`src/rtl/acc_prd_arbiter.sv`:
```
// acc_prd_arbiter: shares one combinational predecoder among NumReq requesters with per-port
// response holding slots. Define ACC_PRD_ARB_ROUND_ROBIN_EN for round-robin, else fixed priority.
package acc_pkg;
  typedef struct packed {
    logic [31:0] q_instr_data;
  } acc_prd_req_t;

  typedef struct packed {
    logic       p_accept;
    logic       p_writeback;
    logic       p_is_mem_op;
    logic [2:0] p_use_rs;
  } acc_prd_rsp_t;
endpackage

module acc_prd_arbiter
  import acc_pkg::*;
#(
  parameter int unsigned NumReq = 2,
  parameter int unsigned IdxW   = (NumReq > 1) ? $clog2(NumReq) : 1
) (
  input  logic                           clk_i,
  input  logic                           rst_ni,
  input  logic         [NumReq-1:0]      req_valid_i,
  output logic         [NumReq-1:0]      req_ready_o,
  input  logic         [NumReq-1:0][31:0] req_instr_i,
  output logic         [NumReq-1:0]      rsp_valid_o,
  input  logic         [NumReq-1:0]      rsp_ready_i,
  output acc_prd_rsp_t [NumReq-1:0]      rsp_o,
  output acc_prd_req_t                   prd_req_o,
  input  acc_prd_rsp_t                   prd_rsp_i
);

  typedef enum logic {StIdle, StPend} slot_state_e;

  slot_state_e                 state_q [NumReq];
  acc_prd_rsp_t [NumReq-1:0]   slot_q;
  logic         [NumReq-1:0]   eligible;
  logic         [NumReq-1:0]   grant;
  logic                        gnt_valid;
  logic         [IdxW-1:0]     gnt_idx;

  // A pending slot may be refilled in the same cycle it is drained.
  always_comb begin
    for (int unsigned i = 0; i < NumReq; i++) begin
      eligible[i] = req_valid_i[i] & ((state_q[i] == StIdle) | rsp_ready_i[i]);
    end
  end

`ifdef ACC_PRD_ARB_ROUND_ROBIN_EN
  logic [IdxW-1:0] ptr_q;
  logic [IdxW-1:0] cand_idx;

  always_comb begin
    gnt_valid = 1'b0;
    gnt_idx   = '0;
    cand_idx  = '0;
    for (int unsigned k = 0; k < NumReq; k++) begin
      cand_idx = IdxW'((32'(ptr_q) + k) % NumReq);
      if (!gnt_valid && eligible[cand_idx]) begin
        gnt_valid = 1'b1;
        gnt_idx   = cand_idx;
      end
    end
  end

  always_ff @(posedge clk_i or negedge rst_ni) begin
    if (!rst_ni) begin
      ptr_q <= '0;
    end else if (gnt_valid) begin
      ptr_q <= (gnt_idx == IdxW'(NumReq - 1)) ? '0 : gnt_idx + 1'b1;
    end
  end
`else
  always_comb begin
    gnt_valid = 1'b0;
    gnt_idx   = '0;
    for (int unsigned k = 0; k < NumReq; k++) begin
      if (!gnt_valid && eligible[k]) begin
        gnt_valid = 1'b1;
        gnt_idx   = IdxW'(k);
      end
    end
  end
`endif

  assign grant       = gnt_valid ? (NumReq'(1) << gnt_idx) : '0;
  assign req_ready_o = grant;

  always_comb begin
    prd_req_o = '0;
    if (gnt_valid) begin
      prd_req_o.q_instr_data = req_instr_i[gnt_idx];
    end
  end

  always_ff @(posedge clk_i or negedge rst_ni) begin
    if (!rst_ni) begin
      for (int unsigned i = 0; i < NumReq; i++) begin
        state_q[i] <= StIdle;
      end
      slot_q <= '0;
    end else begin
      for (int unsigned i = 0; i < NumReq; i++) begin
        if (grant[i]) begin
          state_q[i] <= StPend;
          slot_q[i]  <= prd_rsp_i;
        end else if ((state_q[i] == StPend) && rsp_ready_i[i]) begin
          state_q[i] <= StIdle;
        end
      end
    end
  end

  always_comb begin
    for (int unsigned i = 0; i < NumReq; i++) begin
      rsp_valid_o[i] = (state_q[i] == StPend);
    end
  end

  assign rsp_o = slot_q;

endmodule

```
`config.mk`:
```
export PLATFORM = ihp-sg13g2
export DESIGN_NAME = acc_prd_arbiter
export DESIGN_NICKNAME = d
export VERILOG_FILES = /design/src/rtl/acc_prd_arbiter.sv
export SDC_FILE = /design/constraint.sdc
export NUM_CORES = 1
export LEC_CHECK = 0
export CAP_MARGIN = 0
export CORE_AREA = 24 24 87 90
export DETAILED_ROUTE_END_ITERATION = 8
export DIE_AREA = 0 0 111 114
export DONT_BUFFER_PORTS = 1
export GPL_TIMING_DRIVEN = 0
export MAX_ROUTING_LAYER = Metal4
export PLACE_DENSITY_LB_ADDON = 0.05
export REMOVE_ABC_BUFFERS = 1
export SLEW_MARGIN = 20
export SYNTH_ARGS = -nofsm -noshare
export SYNTH_HDL_FRONTEND = slang
export SYNTH_SLANG_ARGS = --single-unit
export TNS_END_PERCENT = 20
```
`constraint.sdc`:
```
create_clock -name clk_i -period 1.3 [get_ports clk_i]
set_input_delay 0.325 -clock clk_i [delete_from_list [all_inputs] [get_ports clk_i]]
set_output_delay 0.325 -clock clk_i [all_outputs]
set_load 0.02 [all_outputs]
```
`ihp-sg13g2_excerpts/config.mk`:
```
# Excerpt of ihp-sg13g2/config.mk
# A value set with ?= is a default, which the design's own settings replace.
export DONT_USE_CELLS += \
sg13g2_lgcp_1 \
sg13g2_sighold \
sg13g2_slgcp_1 \
sg13g2_dfrbp_2
export MIN_ROUTING_LAYER    ?= Metal2
export MAX_ROUTING_LAYER    ?= Metal5
```
`ihp-sg13g2_excerpts/tech.lef`:
```
# Excerpt of ihp-sg13g2/lef/sg13g2_tech.lef
LAYER Metal2
  TYPE ROUTING ;
  DIRECTION VERTICAL ;
  PITCH 0.48 ;
  WIDTH 0.20 ;
END Metal2
LAYER Metal3
  TYPE ROUTING ;
  DIRECTION HORIZONTAL ;
  PITCH 0.42 ;
  WIDTH 0.20 ;
END Metal3
LAYER Metal4
  TYPE ROUTING ;
  DIRECTION VERTICAL ;
  PITCH 0.48 ;
  WIDTH 0.20 ;
END Metal4
LAYER Metal5
  TYPE ROUTING ;
  DIRECTION HORIZONTAL ;
  PITCH 0.42 ;
  WIDTH 0.20 ;
END Metal5
# Excerpt of ihp-sg13g2/lef/sg13g2_stdcell.lef
SITE CoreSite
  CLASS CORE ;
  SIZE 0.48 BY 3.78 ;
END CoreSite
```
`ihp-sg13g2_excerpts/setRC.tcl`:
```
# Excerpt of ihp-sg13g2/setRC.tcl
# Resistance in kohm and capacitance in pF, per um of wire. Final timing uses extracted values instead.
set_layer_rc -layer Metal2 -resistance 2.53519E-03 -capacitance 1.69121E-04
set_layer_rc -layer Metal3 -resistance 1.54329E-03 -capacitance 1.82832E-04
set_layer_rc -layer Metal4 -resistance 6.31424E-04 -capacitance 1.66454E-04
set_layer_rc -layer Metal5 -resistance 6.84051E-04 -capacitance 8.57431E-05
set_wire_rc -signal -resistance 2.07259E-03 -capacitance 1.73072E-04
set_wire_rc -clock -resistance 2.48603E-03 -capacitance 1.44812E-04
```
`ihp-sg13g2_excerpts/cells.lib`:
```
/* Parts of the Liberty data used for synthesis and timing (excerpt, values as in the source).
   Cells: for some kinds of gate, the type with the most instances after synthesis of the first run.
   Some cells of the worst setup path after synthesis of the first run are included. Some of that
   path's arcs have their delay table, in full. Of an arc's conditions, only those that set its
   delay on the path are kept. Everything else is left out. */
/* ihp-sg13g2/lib/sg13g2_stdcell_typ_1p20V_25C.lib */
library (sg13g2_stdcell_typ_1p20V_25C) {
  delay_model : table_lookup;
  capacitive_load_unit (1,pf);
  leakage_power_unit : "1pW";
  time_unit : "1ns";
  voltage_unit : "1V";
  nom_temperature : 25;
  nom_voltage : 1.2;
  operating_conditions (sg13g2_stdcell_typ_1p20V_25C) {
    process : 1;
    temperature : 25;
    voltage : 1.2;
  }
  lu_table_template (TIMING_DELAY_7x7ds1) {
    variable_1 : input_net_transition;
    variable_2 : total_output_net_capacitance;
  }
  cell (sg13g2_a21o_1) {
    area : 12.7008;
    cell_leakage_power : 158.296;
    pin (X) {
      direction : "output";
      function : "((A1*A2)+B1)";
      max_capacitance : 0.3;
      timing () {
        related_pin : "A2";
        timing_sense : positive_unate;
        timing_type : combinational;
        when : "!B1";
        cell_rise (TIMING_DELAY_7x7ds1) {
          index_1 ("0.0186, 0.0966, 0.174, 0.3294, 0.6408, 1.263, 2.5074");
          index_2 ("0.001, 0.0234, 0.039, 0.0648, 0.108, 0.18, 0.3");
          values ( \
            "0.0846909, 0.155278, 0.199183, 0.271057, 0.390935, 0.59023, 0.922085", \
            "0.117911, 0.188922, 0.232824, 0.304773, 0.424575, 0.62442, 0.95584", \
            "0.142171, 0.214277, 0.258252, 0.330322, 0.450171, 0.649512, 0.981379", \
            "0.17877, 0.252846, 0.296815, 0.3688, 0.488619, 0.687889, 1.01985", \
            "0.232075, 0.311295, 0.355585, 0.427341, 0.546953, 0.74658, 1.07855", \
            "0.304253, 0.394796, 0.439326, 0.510855, 0.629981, 0.829792, 1.16153", \
            "0.400099, 0.509819, 0.556676, 0.629451, 0.749362, 0.949057, 1.28164" \
          );
        }
      }
    }
    pin (A1) {
      direction : "input";
      capacitance : 0.00271758;
    }
    pin (A2) {
      direction : "input";
      capacitance : 0.00280734;
    }
    pin (B1) {
      direction : "input";
      capacitance : 0.00263163;
    }
  }
  cell (sg13g2_and3_1) {
    area : 12.7008;
    cell_leakage_power : 146.662;
    pin (X) {
      direction : "output";
      function : "(A*B*C)";
      max_capacitance : 0.3;
    }
    pin (A) {
      direction : "input";
      capacitance : 0.00253572;
    }
    pin (B) {
      direction : "input";
      capacitance : 0.00251441;
    }
    pin (C) {
      direction : "input";
      capacitance : 0.00252248;
    }
  }
  cell (sg13g2_buf_8) {
    area : 23.5872;
    pin (X) {
      direction : "output";
      function : "A";
      max_capacitance : 2.4;
      timing () {
        related_pin : "A";
        timing_sense : positive_unate;
        timing_type : combinational;
        cell_rise (TIMING_DELAY_7x7ds1) {
          index_1 ("0.0186, 0.0966, 0.174, 0.3294, 0.6408, 1.263, 2.5074");
          index_2 ("0.001, 0.1872, 0.312, 0.5184, 0.864, 1.44, 2.4");
          values ( \
            "0.0558704, 0.128711, 0.172578, 0.244419, 0.365035, 0.565099, 0.898737", \
            "0.0936785, 0.167695, 0.211413, 0.283443, 0.403843, 0.604508, 0.938082", \
            "0.118276, 0.194256, 0.23788, 0.309986, 0.430223, 0.630608, 0.964049", \
            "0.153844, 0.234287, 0.277558, 0.348997, 0.468887, 0.668695, 1.00243", \
            "0.202884, 0.292883, 0.335451, 0.406911, 0.526009, 0.725633, 1.05896", \
            "0.269509, 0.377137, 0.419155, 0.489546, 0.608051, 0.806617, 1.13888", \
            "0.359444, 0.487487, 0.536873, 0.606497, 0.725066, 0.923544, 1.25452" \
          );
        }
      }
    }
    pin (A) {
      direction : "input";
      capacitance : 0.00856578;
    }
  }
  cell (sg13g2_dfrbpq_1) {
    area : 48.9888;
    cell_leakage_power : 510.516;
    pin (Q) {
      direction : "output";
      function : "IQ";
      max_capacitance : 0.3;
    }
    pin (CLK) {
      direction : "input";
      capacitance : 0.00276968;
    }
    pin (D) {
      direction : "input";
      capacitance : 0.00141962;
    }
    pin (RESET_B) {
      direction : "input";
      capacitance : 0.00508666;
    }
    ff (IQ,IQN) {
      clear : "RESET_B'";
      clocked_on : "CLK";
      next_state : "D";
    }
  }
  cell (sg13g2_mux2_1) {
    area : 18.144;
    cell_leakage_power : 246.339;
    pin (X) {
      direction : "output";
      function : "(!S*A0)+(S*A1)";
      max_capacitance : 0.3;
    }
    pin (A0) {
      direction : "input";
      capacitance : 0.00278055;
    }
    pin (A1) {
      direction : "input";
      capacitance : 0.00288461;
    }
    pin (S) {
      direction : "input";
      capacitance : 0.00505031;
    }
  }
  cell (sg13g2_nand2b_1) {
    area : 9.072;
    pin (Y) {
      direction : "output";
      function : "!(!A_N*B)";
      max_capacitance : 0.3;
      timing () {
        related_pin : "A_N";
        timing_sense : positive_unate;
        timing_type : combinational;
        cell_fall (TIMING_DELAY_7x7ds1) {
          index_1 ("0.0186, 0.0966, 0.174, 0.3294, 0.6408, 1.263, 2.5074");
          index_2 ("0.001, 0.0234, 0.039, 0.0648, 0.108, 0.18, 0.3");
          values ( \
            "0.0626503, 0.158686, 0.222765, 0.32854, 0.505194, 0.799829, 1.29049", \
            "0.0948581, 0.191487, 0.25572, 0.361616, 0.538731, 0.83314, 1.32399", \
            "0.11484, 0.211766, 0.276001, 0.381948, 0.558875, 0.853438, 1.34449", \
            "0.142651, 0.240671, 0.305152, 0.411212, 0.588038, 0.882696, 1.37386", \
            "0.179495, 0.280579, 0.34457, 0.450354, 0.627321, 0.922105, 1.41301", \
            "0.224471, 0.333789, 0.397423, 0.502937, 0.67897, 0.973889, 1.46451", \
            "0.27708, 0.403655, 0.467955, 0.573956, 0.750569, 1.04411, 1.53455" \
          );
        }
      }
    }
    pin (A_N) {
      direction : "input";
      capacitance : 0.00224218;
    }
    pin (B) {
      direction : "input";
      capacitance : 0.00302537;
    }
  }
}
```
The excerpt's cells in the synthesized netlist of the first run
cells by type
  library cell                  count  area (um^2)
  a21o_1                        33     419.1
  and3_1                        32     406.4
  dfrbpq_1                      14     685.8
  mux2_1                        12     217.7
  buf_8                         4      94.3
  nand2b_1                      1      9.1
  types not in the excerpt (5)  16     130.6
  total                         112    1963.2

Slew, load and delay along the worst setup path after synthesis of the first run
Ideal clock, no wire load.

launch
  path type = in2out
  arrival at the input port = 0.3250 ns

arcs
  library cell  pins      edge in and out  input transition (ns)  fanout  load (pF)  arc delay (ns)
  nand2b_1      A_N to Y  fall to fall     0.0000                 1       0.0036     0.0659
  buf_4         A to X    fall to fall     0.0439                 8       0.0199     0.0878
  a221oi_1      B2 to Y   fall to rise     0.0309                 1       0.0039     0.1374
  buf_4         A to X    rise to rise     0.1186                 4       0.0348     0.1493
  buf_8         A to X    rise to rise     0.0546                 10      0.0455     0.0909
  a21o_1        A2 to X   rise to rise     0.0373                 1       0.0200     0.1526

at the end point
  arrival time = 1.0088 ns
  data required time = 0.9750 ns
  path slack = -0.0338 ns

==> impl_metrics.toml, run 1 <==
[outcome]
outcome = "complete, but fails checks"
violations = "negative setup slack"

[logic_synthesis]
yosysMostFrequentCell = "a21o_1"
avgSynthCellArea_sq_um = 17.5
synth_top_area_share_pct = 34.9
syn_inst = 112
ys.flop_type = "dfrbpq_1"
ys_ff_latch = 14
netlist_area_sq_mm = 0.00196
yosysSeqAreaShare_pct = 34.9
ys_warn_count = 1
synth_cell_types = 11
yosysTopAreaCell = "dfrbpq_1"
ys_top_cells_by_area = "dfrbpq_1, a21o_1, and3_1, mux2_1, buf_8"
ys_top_cells_by_count = "a21o_1, and3_1, dfrbpq_1"

[critical_path]
worstPathRequired_ps = 980
crit_fanout = 8
critPathArrivalTime_ps = 1250
path_cells = "nand2b_1 -> buf_2 -> buf_8 -> a221oi_1 -> buf_2 -> buf_8 -> buf_16 -> buf_16 -> a21o_2"
critical-path-top-delay-family = "buffers and inverters"
critPathKind = "reg -> out"
r2r_end = "rsp_o[11]$_DFFE_PN0P_"
r2r_cells = 8
r2r_slack_ps = 60
slowest_delay_ps = 240
crit_path_start_kind = "register"
worst-path-buf-inv = 6
startpoint = "rsp_valid_o[0]$_DFFE_PN0P_"
regToRegStartpoint = "rsp_valid_o[0]$_DFFE_PN0P_"
critPathSlowestCell = "dfrbpq_2"
cp-end-kind = "output pin"

[clock_network]
cts_max_level = 1
cts_root_buf = "buf_2"
clock_path_buffers = 2
clk_pin_slew_ps = 60
clock_latency_ps = 170
cts_made_buffers = 3
postCtsHoldBufs = 0
clock_sink_count = 14
cts_tree = "done"

[sta]
drv_fanout = 0
finalCritPeriodShare_pct = 121
hold_viol = 0
max_clock_freq_mhz = 635
timing.setup.tns_ps = -8090
maxSlewViolCount = 0
fin_crit_ps = 1580
holdWs_ps = 241
setup_slack_ps = -275
rsz0062_at_grt = "true"
relSlewSlack_pct = 94.5
worst_pin_slew_ps = 138
skew_ps = 1.10
setup_viol = 34

[die]
num_rows = 16
initial_core_util_pct = 51.6
die-area_sq_mm = 0.0127
die_w_microns = 111
design.core.area_sq_mm = 0.00380
ios = 124
die_h_microns = 114
nWellTaps = 0

[placed_design]
placed_cell_area_sq_mm = 0.00188
dpl.hpwl_mm = 5.42
gp_congestion = 0.806
port_buffers = 0
place_inst = 112

[route]
num_vias = 841
dr.pass1.iters = 4
vias_per_cell = 7.01
antenna_left = 0
drt-initial-drc-count = 39
wl_per_cell_microns = 52.0
routed_wl_mm = 6.25
drc_errors = 0

[layout]
fin_util_pct = 56.7
multiInputGateArea_sq_mm = 0.00114
drive_gt1_share_pct = 41.7
syn_to_final_growth_pct = 9.80
fillers = 206
stdcell_count = 120
nets = 198
seqCellArea_sq_um = 688
design_area_sq_mm = 0.00216
n_antenna_cell = 0

[power_and_ir_drop]
powerDensity_mw_per_mm2 = 526
ir_drop_v = 0.00250
leakagePower_nw = 119

[min_path]
min_path_type = "in -> reg"
worstHoldStart = "req_valid_i[0]"
holdPathEnd = "rsp_valid_o[0]$_DFFE_PN0P_"
min_path_cells = 2

[grt]
grt_pass1_wl_mm = 8.52
grt_pass1_vias = 942
grtUsagemetal3_pct = 10.8
busiest_layer = "Metal2"
use_metal2_pct = 16.4
grt_use_metal4_pct = 0
antenna_found_initial = 0
gr-total-overflow = 0
grt_max_degree = 36
grt_usage_pct = 9.26

[run]
maxCapViolCount = 0
-- flip-flops by register name, indices dropped and copies added (netlist names) --
| register | cells |
|---|---|
| rsp_o | 12 |
| rsp_valid_o | 2 |
-- cell families (layout without fill, tap and decap cells) --
logic type / after synthesis / after routing / share of synthesized area [%]
buffers and inverters: 17 / 25 / 9.98
AOI/OAI and AO/OA: 34 / 34 / 22.1
muxes: 12 / 12 / 11.1
DFF: 14 / 14 / 34.9
and+or+nand+nor: 35 / 35 / 21.9
-- through the flow --
step | total power (W) | worst slack, ps
final | 0.00113 | -275
after global routing | 0.00119 | -367
after CTS | 0.00114 | -287
after detailed placement | 0.000969 | -735
after global placement | 0.000960 | -2510
after floorplan | 0.000910 | -1740
-- per-layer routing --
metal   share of wire, %  wire [microns]
Metal5                 0               0
Metal2                51            3200
Metal4              0.69              43
Metal3                48            3000
-- cell usage in the layout, fill, tap and decap left out --
cell type	Yosys	routed
a21o_2	0	32
mux2_1	12	12
inv_2	0	1
inv_1	4	3
buf_1	7	6
dfrbpq_1	14	13
buf_2	0	9
buf_16	0	2
nand2_1	2	1
nand2_2	0	1
buf_4	2	1
a221oi_1	1	1
nand2b_1	1	1
a21o_1	33	1
and3_1	32	32
dfrbpq_2	0	1
buf_8	4	3
-- worst register-to-register path, stage delays in order, from the launching register on --
cell      delay (ps)
dfrbpq_2         240
nand2b_1          80
buf_2             90
buf_8             70
a221oi_1         120
buf_2            130
buf_8             90
buf_1            130
mux2_1           190
-- worst max path at each step --
stage	end	cells after the start
final	prd_req_o[16]	9
after global routing	prd_req_o[16]	9
after CTS	prd_req_o[30]	9
after detailed placement	prd_req_o[30]	9
after global placement	prd_req_o[14]	3
after floorplan	prd_req_o[0]	3
-- power breakdown --
part | total [W] | internal (W) | switching (W)
clock | 0.000121 | 0.0000463 | 0.0000746
combinational | 0.000285 | 0.000149 | 0.000135
sequential | 0.000727 | 0.000655 | 0.0000719
-- final cells by class --
cell class / instances / area share (%)
timing repair buffer: 18 / 12.7
inverter: 4 / 1.09
sequential: 14 / 31.9
clock buffer: 3 / 1.26
multi-input combinational: 81 / 53.0
-- what timing repair did --
action,in CTS,in global routing
setup buffers,5,1
pin swaps,19,4
resized for setup,54,4
endpoints found under the setup margin,42,38
Note: power is estimated with default switching activity, not from simulation.
==> run 2, diff against run 1 <==
--- a/config.mk
+++ b/config.mk
@@ -14,6 +14,7 @@
 export MAX_ROUTING_LAYER = Metal4
 export PLACE_DENSITY_LB_ADDON = 0.05
 export REMOVE_ABC_BUFFERS = 1
+export SETUP_SLACK_MARGIN = 0.15
 export SLEW_MARGIN = 20
 export SYNTH_ARGS = -nofsm -noshare
 export SYNTH_HDL_FRONTEND = slang
==> impl_metrics.toml, run 2 (same netlist as run 1, synthesis figures left out) <==
[critical_path]
r2r_end = "rsp_o[11]$_DFFE_PN0P_"
cp.depth = 9
critPathSlowestCell = "dfrbpq_2"
slowest_delay_ps = 230
crit_path_start_kind = "register"
path_cells = "nand2b_1 -> buf_2 -> buf_8 -> a221oi_1 -> buf_2 -> buf_8 -> buf_16 -> buf_16 -> a21o_2"
worstPathRequired_ps = 980
cp-end-kind = "output pin"
r2r_cells = 8
critPathKind = "reg -> out"
critPathArrivalTime_ps = 1260
r2r_slack_ps = 50
regToRegStartpoint = "rsp_valid_o[0]$_DFFE_PN0P_"
worst-path-buf-inv = 6
critical-path-top-delay-family = "buffers and inverters"
crit_fanout = 8

[clock_network]
cts_made_buffers = 3
clock_latency_ps = 170
cts_tree = "done"
clock_path_buffers = 2
clk_pin_slew_ps = 70
cts_max_level = 1
clock_sink_count = 14
cts_root_buf = "buf_2"

[die]
die_w_microns = 111
ios = 124
initial_core_util_pct = 51.6
die_h_microns = 114
design.core.area_sq_mm = 0.00380
nWellTaps = 0
die-area_sq_mm = 0.0127
num_rows = 16

[route]
drt-initial-drc-count = 38
dr.pass1.iters = 4
num_vias = 838
drc_errors = 0
routed_wl_mm = 6.26
antenna_left = 0
vias_per_cell = 6.98
wl_per_cell_microns = 52.2

[placed_design]
dpl.hpwl_mm = 5.42
pre_cts_ws_ps = -735
port_buffers = 0
place_inst = 112
gp_congestion = 0.806

[grt]
grt_usage_pct = 9.27
grt_pass1_vias = 950
grt_pass1_wl_mm = 8.52
grt_max_degree = 36
gr-total-overflow = 0
antenna_found_initial = 0

[power_and_ir_drop]
powerDensity_mw_per_mm2 = 526
leakagePower_nw = 119
ir_drop_v = 0.00250

[sta]
fin_crit_ps = 1580
holdWs_ps = 244
relSlewSlack_pct = 94.4
setup_viol = 34
timing.setup.tns_ps = -8380
skew_ps = 2.65
finalCritPeriodShare_pct = 122
setup_slack_ps = -284
max_clock_freq_mhz = 631
drv_fanout = 0
rsz0062_at_grt = "true"
worst_pin_slew_ps = 140
hold_viol = 0
maxSlewViolCount = 0

[outcome]
outcome = "complete, but fails checks"
violations = "negative setup slack"

[layout]
syn_to_final_growth_pct = 10.1
seqCellArea_sq_um = 688
drive_gt1_share_pct = 42.5
multiInputGateArea_sq_mm = 0.00114
stdcell_count = 120
fillers = 206
n_antenna_cell = 0
largest_reg_flops = 12
final_cell_mix = "and3_1, a21o_2, dfrbpq_1, mux2_1, buf_2"
nets = 198

[min_path]
min_path_type = "in -> async"

[run]
maxCapViolCount = 0
-- run 2: cell types whose count changed in the layout (fill, tap and decap cells not counted) --
cell / previous run / this run
buf_1: 6 / 5
buf_2: 9 / 10
inv_2: 1 / 0
inv_4: 0 / 1
-- run 2: stage by stage --
| step | cell area (sq um) | total power, W | utilization [%] |
|---|---|---|---|
| 3_5_place_dp | 1880 | 0.000969 | 49.5 |
| 6_report | 2160 | 0.00114 | 56.8 |
| 3_3_place_gp | 1790 | 0.000960 | 47.0 |
| 4_1_cts | 2160 | 0.00114 | 56.8 |
| 2_1_floorplan | 1790 | 0.000910 | - |
| 5_1_grt | 2160 | 0.00119 | 56.8 |
-- run 2: report_power, final --
part / total, W / internal [W] / switching, W
clock: 0.000122 / 0.0000463 / 0.0000755
combinational: 0.000287 / 0.000150 / 0.000137
sequential: 0.000727 / 0.000655 / 0.0000722
total: 0.00114 / 0.000852 / 0.000284
-- run 2: routing by layer --
layer | vias up | wire (microns) | global-route usage, %
Metal5 | - | 0 | -
Metal2 | 394 | 3220 | 16.4
Metal4 | 0 | 28 | 0
Metal3 | 12 | 3010 | 10.8
Metal1 | 432 | - | -
-- run 2: area by class of cell --
class / instances / area share (%)
clock buffer: 3 / 1.26
timing repair buffer: 18 / 12.8
inverter: 4 / 1.26
multi-input combinational: 81 / 52.9
sequential: 14 / 31.8
-- run 2: how the worst max path moves through the flow --
stage	startpoint	end	slack, ps
floorplan	rsp_ready_i[0]	prd_req_o[0]	-1740
global placement	rsp_ready_i[0]	prd_req_o[14]	-2510
detailed placement	rsp_ready_i[0]	prd_req_o[30]	-730
CTS	rsp_valid_o[0]$_DFFE_PN0P_	prd_req_o[7]	-290
global route	rsp_valid_o[0]$_DFFE_PN0P_	prd_req_o[16]	-370
finish	rsp_valid_o[0]$_DFFE_PN0P_	prd_req_o[16]	-280
-- run 2: worst reg2reg max path: cells and delay by family, from the launching register on --
| family | cells | stage delay [ps] |
|---|---|---|
| AO/OA/AOI/OAI | 1 | 120 |
| buffers and inverters | 5 | 530 |
| flip-flops | 1 | 230 |
| multiplexers | 1 | 180 |
| AND/OR/NAND/NOR | 1 | 80 |
-- run 2: repair_timing --
| action | in CTS | in global routing |
|---|---|---|
| setup buffers | 5 | 0 |
| pin swaps | 22 | 1 |
| setup endpoints to repair | 43 | 42 |
| hold endpoints to repair | 0 | 0 |
| hold buffers | 0 | 0 |
| resized for setup | 58 | 1 |
==> run 3, diff against run 2 <==
--- a/config.mk
+++ b/config.mk
@@ -6,13 +6,16 @@
 export NUM_CORES = 1
 export LEC_CHECK = 0
 export CAP_MARGIN = 0
-export CORE_AREA = 24 24 87 90
+export CELL_PAD_IN_SITES_DETAIL_PLACEMENT = 0
+export CELL_PAD_IN_SITES_GLOBAL_PLACEMENT = 1
+export CORE_MARGIN = 24
+export CORE_UTILIZATION = 39
 export DETAILED_ROUTE_END_ITERATION = 8
-export DIE_AREA = 0 0 111 114
 export DONT_BUFFER_PORTS = 1
 export GPL_TIMING_DRIVEN = 0
 export MAX_ROUTING_LAYER = Metal4
 export PLACE_DENSITY_LB_ADDON = 0.05
+export RECOVER_POWER = 100
 export REMOVE_ABC_BUFFERS = 1
 export SETUP_SLACK_MARGIN = 0.15
 export SLEW_MARGIN = 20
==> impl_metrics.toml, run 3 (same netlist as run 1, synthesis figures left out) <==
[sta]
worst_pin_slew_ps = 161
max_clock_freq_mhz = 666
setup_viol = 32
relSlewSlack_pct = 93.6
setup_slack_ps = -202
drv_fanout = 0
holdWs_ps = 249
skew_ps = 2.18
rsz0062_at_grt = "true"
fin_crit_ps = 1500
maxSlewViolCount = 0
hold_viol = 0
finalCritPeriodShare_pct = 116

[clock_network]
clk_pin_slew_ps = 50
cts_max_level = 1
clock_path_buffers = 2
clock_latency_ps = 170
clock_sink_count = 14
cts_tree = "done"
cts_made_buffers = 3
cts_root_buf = "buf_4"
postCtsHoldBufs = 0

[critical_path]
crit_path_start_kind = "register"
worstPathRequired_ps = 980
critPathSlowestCell = "dfrbpq_2"
regToRegStartpoint = "rsp_valid_o[0]$_DFFE_PN0P_"
cp_common_cell = "buf_8"
critPathKind = "reg -> out"
r2r_slack_ps = 190
crit_fanout = 8
critPathArrivalTime_ps = 1180
r2r_cells = 6
slowest_delay_ps = 230
critical-path-top-delay-family = "buffers and inverters"
path_cells = "nand2b_2 -> buf_8 -> a221oi_1 -> buf_2 -> buf_8 -> buf_8 -> a21o_2"
worst-path-buf-inv = 4
cp-end-kind = "output pin"
r2r_end = "rsp_o[8]$_DFFE_PN0P_"

[route]
wl_metal3_mm = 2.97
dr_wl_metal4_microns = 4
dr.pass1.iters = 3
antenna_left = 0
wl_per_cell_microns = 53.1
drc_errors = 0
wl_metal2_mm = 3.29
vias_per_cell = 6.95
num_vias = 820
drt-initial-drc-count = 49
routed_wl_mm = 6.26

[outcome]
outcome = "complete, but fails checks"
violations = "negative setup slack"

[layout]
design_area_sq_mm = 0.00214
n_antenna_cell = 0
largest_reg_flops = 12
final_cell_mix = "and3_1, a21o_2, dfrbpq_1, mux2_1"
syn_to_final_growth_pct = 9.15
nets = 196
fin_util_pct = 44.6
fillers = 286
multiInputGateArea_sq_mm = 0.00115
drive_gt1_share_pct = 42.4
seqCellArea_sq_um = 688

[die]
initial_core_util_pct = 40.9
die-area_sq_mm = 0.0141
die_h_microns = 119
design.core.area_sq_mm = 0.00480
die_w_microns = 119
num_rows = 18
ios = 124
nWellTaps = 0

[placed_design]
port_buffers = 0
dpl.hpwl_mm = 5.44
placed_cell_area_sq_mm = 0.00188
pre_cts_ws_ps = -606
gp_congestion = 0.796

[grt]
grt_max_degree = 36
grt_pass1_vias = 949
gr-total-overflow = 0
grt_pass1_wl_mm = 8.58
antenna_found_initial = 0
grt_usage_pct = 8.18

[run]
maxCapViolCount = 0

[min_path]
min_path_type = "in -> async"

[power_and_ir_drop]
leakagePower_nw = 182
ir_drop_v = 0.000701
powerDensity_mw_per_mm2 = 547
power_w = 0.00117
==> run 3: cell types whose count changed in the layout (fill, tap and decap cells not counted) <==
cell,change
nand2b_1,-1
buf_4,+3
buf_8,+1
buf_2,-5
nand2b_2,+1
buf_16,-1
==> run 3: worst max path at each step <==
stage | from | endpoint | slack (ps) | cells past startpoint
detailed placement | rsp_ready_i[0] | prd_req_o[16] | -610 | 7
finish | rsp_valid_o[0]$_DFFE_PN0P_ | prd_req_o[17] | -200 | 7
global route | rsp_valid_o[0]$_DFFE_PN0P_ | prd_req_o[17] | -290 | 7
global placement | rsp_ready_i[0] | prd_req_o[17] | -2620 | 3
floorplan | rsp_ready_i[0] | prd_req_o[0] | -1740 | 3
CTS | rsp_valid_o[0]$_DFFE_PN0P_ | prd_req_o[17] | -270 | 7
==> run 3: stage by stage <==
step / cells / TNS, ps
2_1_floorplan: 99 / -67940
3_3_place_gp: 99 / -104660
3_5_place_dp: 111 / -16340
4_1_cts: 118 / -7690
5_1_grt: 118 / -8160
6_report: 118 / -5190
==> run 3: cell type report <==
type / count / share of cell area [%]
inverters: 4 / 1.27
repair buffers: 16 / 11.0
clock buffers: 3 / 2.03
flip-flops and latches: 14 / 32.1
multi-input cells: 81 / 53.6
==> run 3: timing repair <==
action                     CTS  global route
resized for setup           52             7
setup buffers                4             0
pin swaps                   26             4
hold endpoints to repair     0             0
setup endpoints to repair   43            42
==> run 3: layer usage <==
layer,track usage (%),part of all wire [%],vias up
Metal1,-,-,426
Metal2,14.3,53,392
Metal3,9.78,47,2
Metal4,0,0.064,0
Metal5,-,0,-
==> run 3: power by group <==
group          internal, W  switching [W]
Combinational     0.000144       0.000134
Sequential        0.000658      0.0000719
Clock            0.0000850      0.0000794
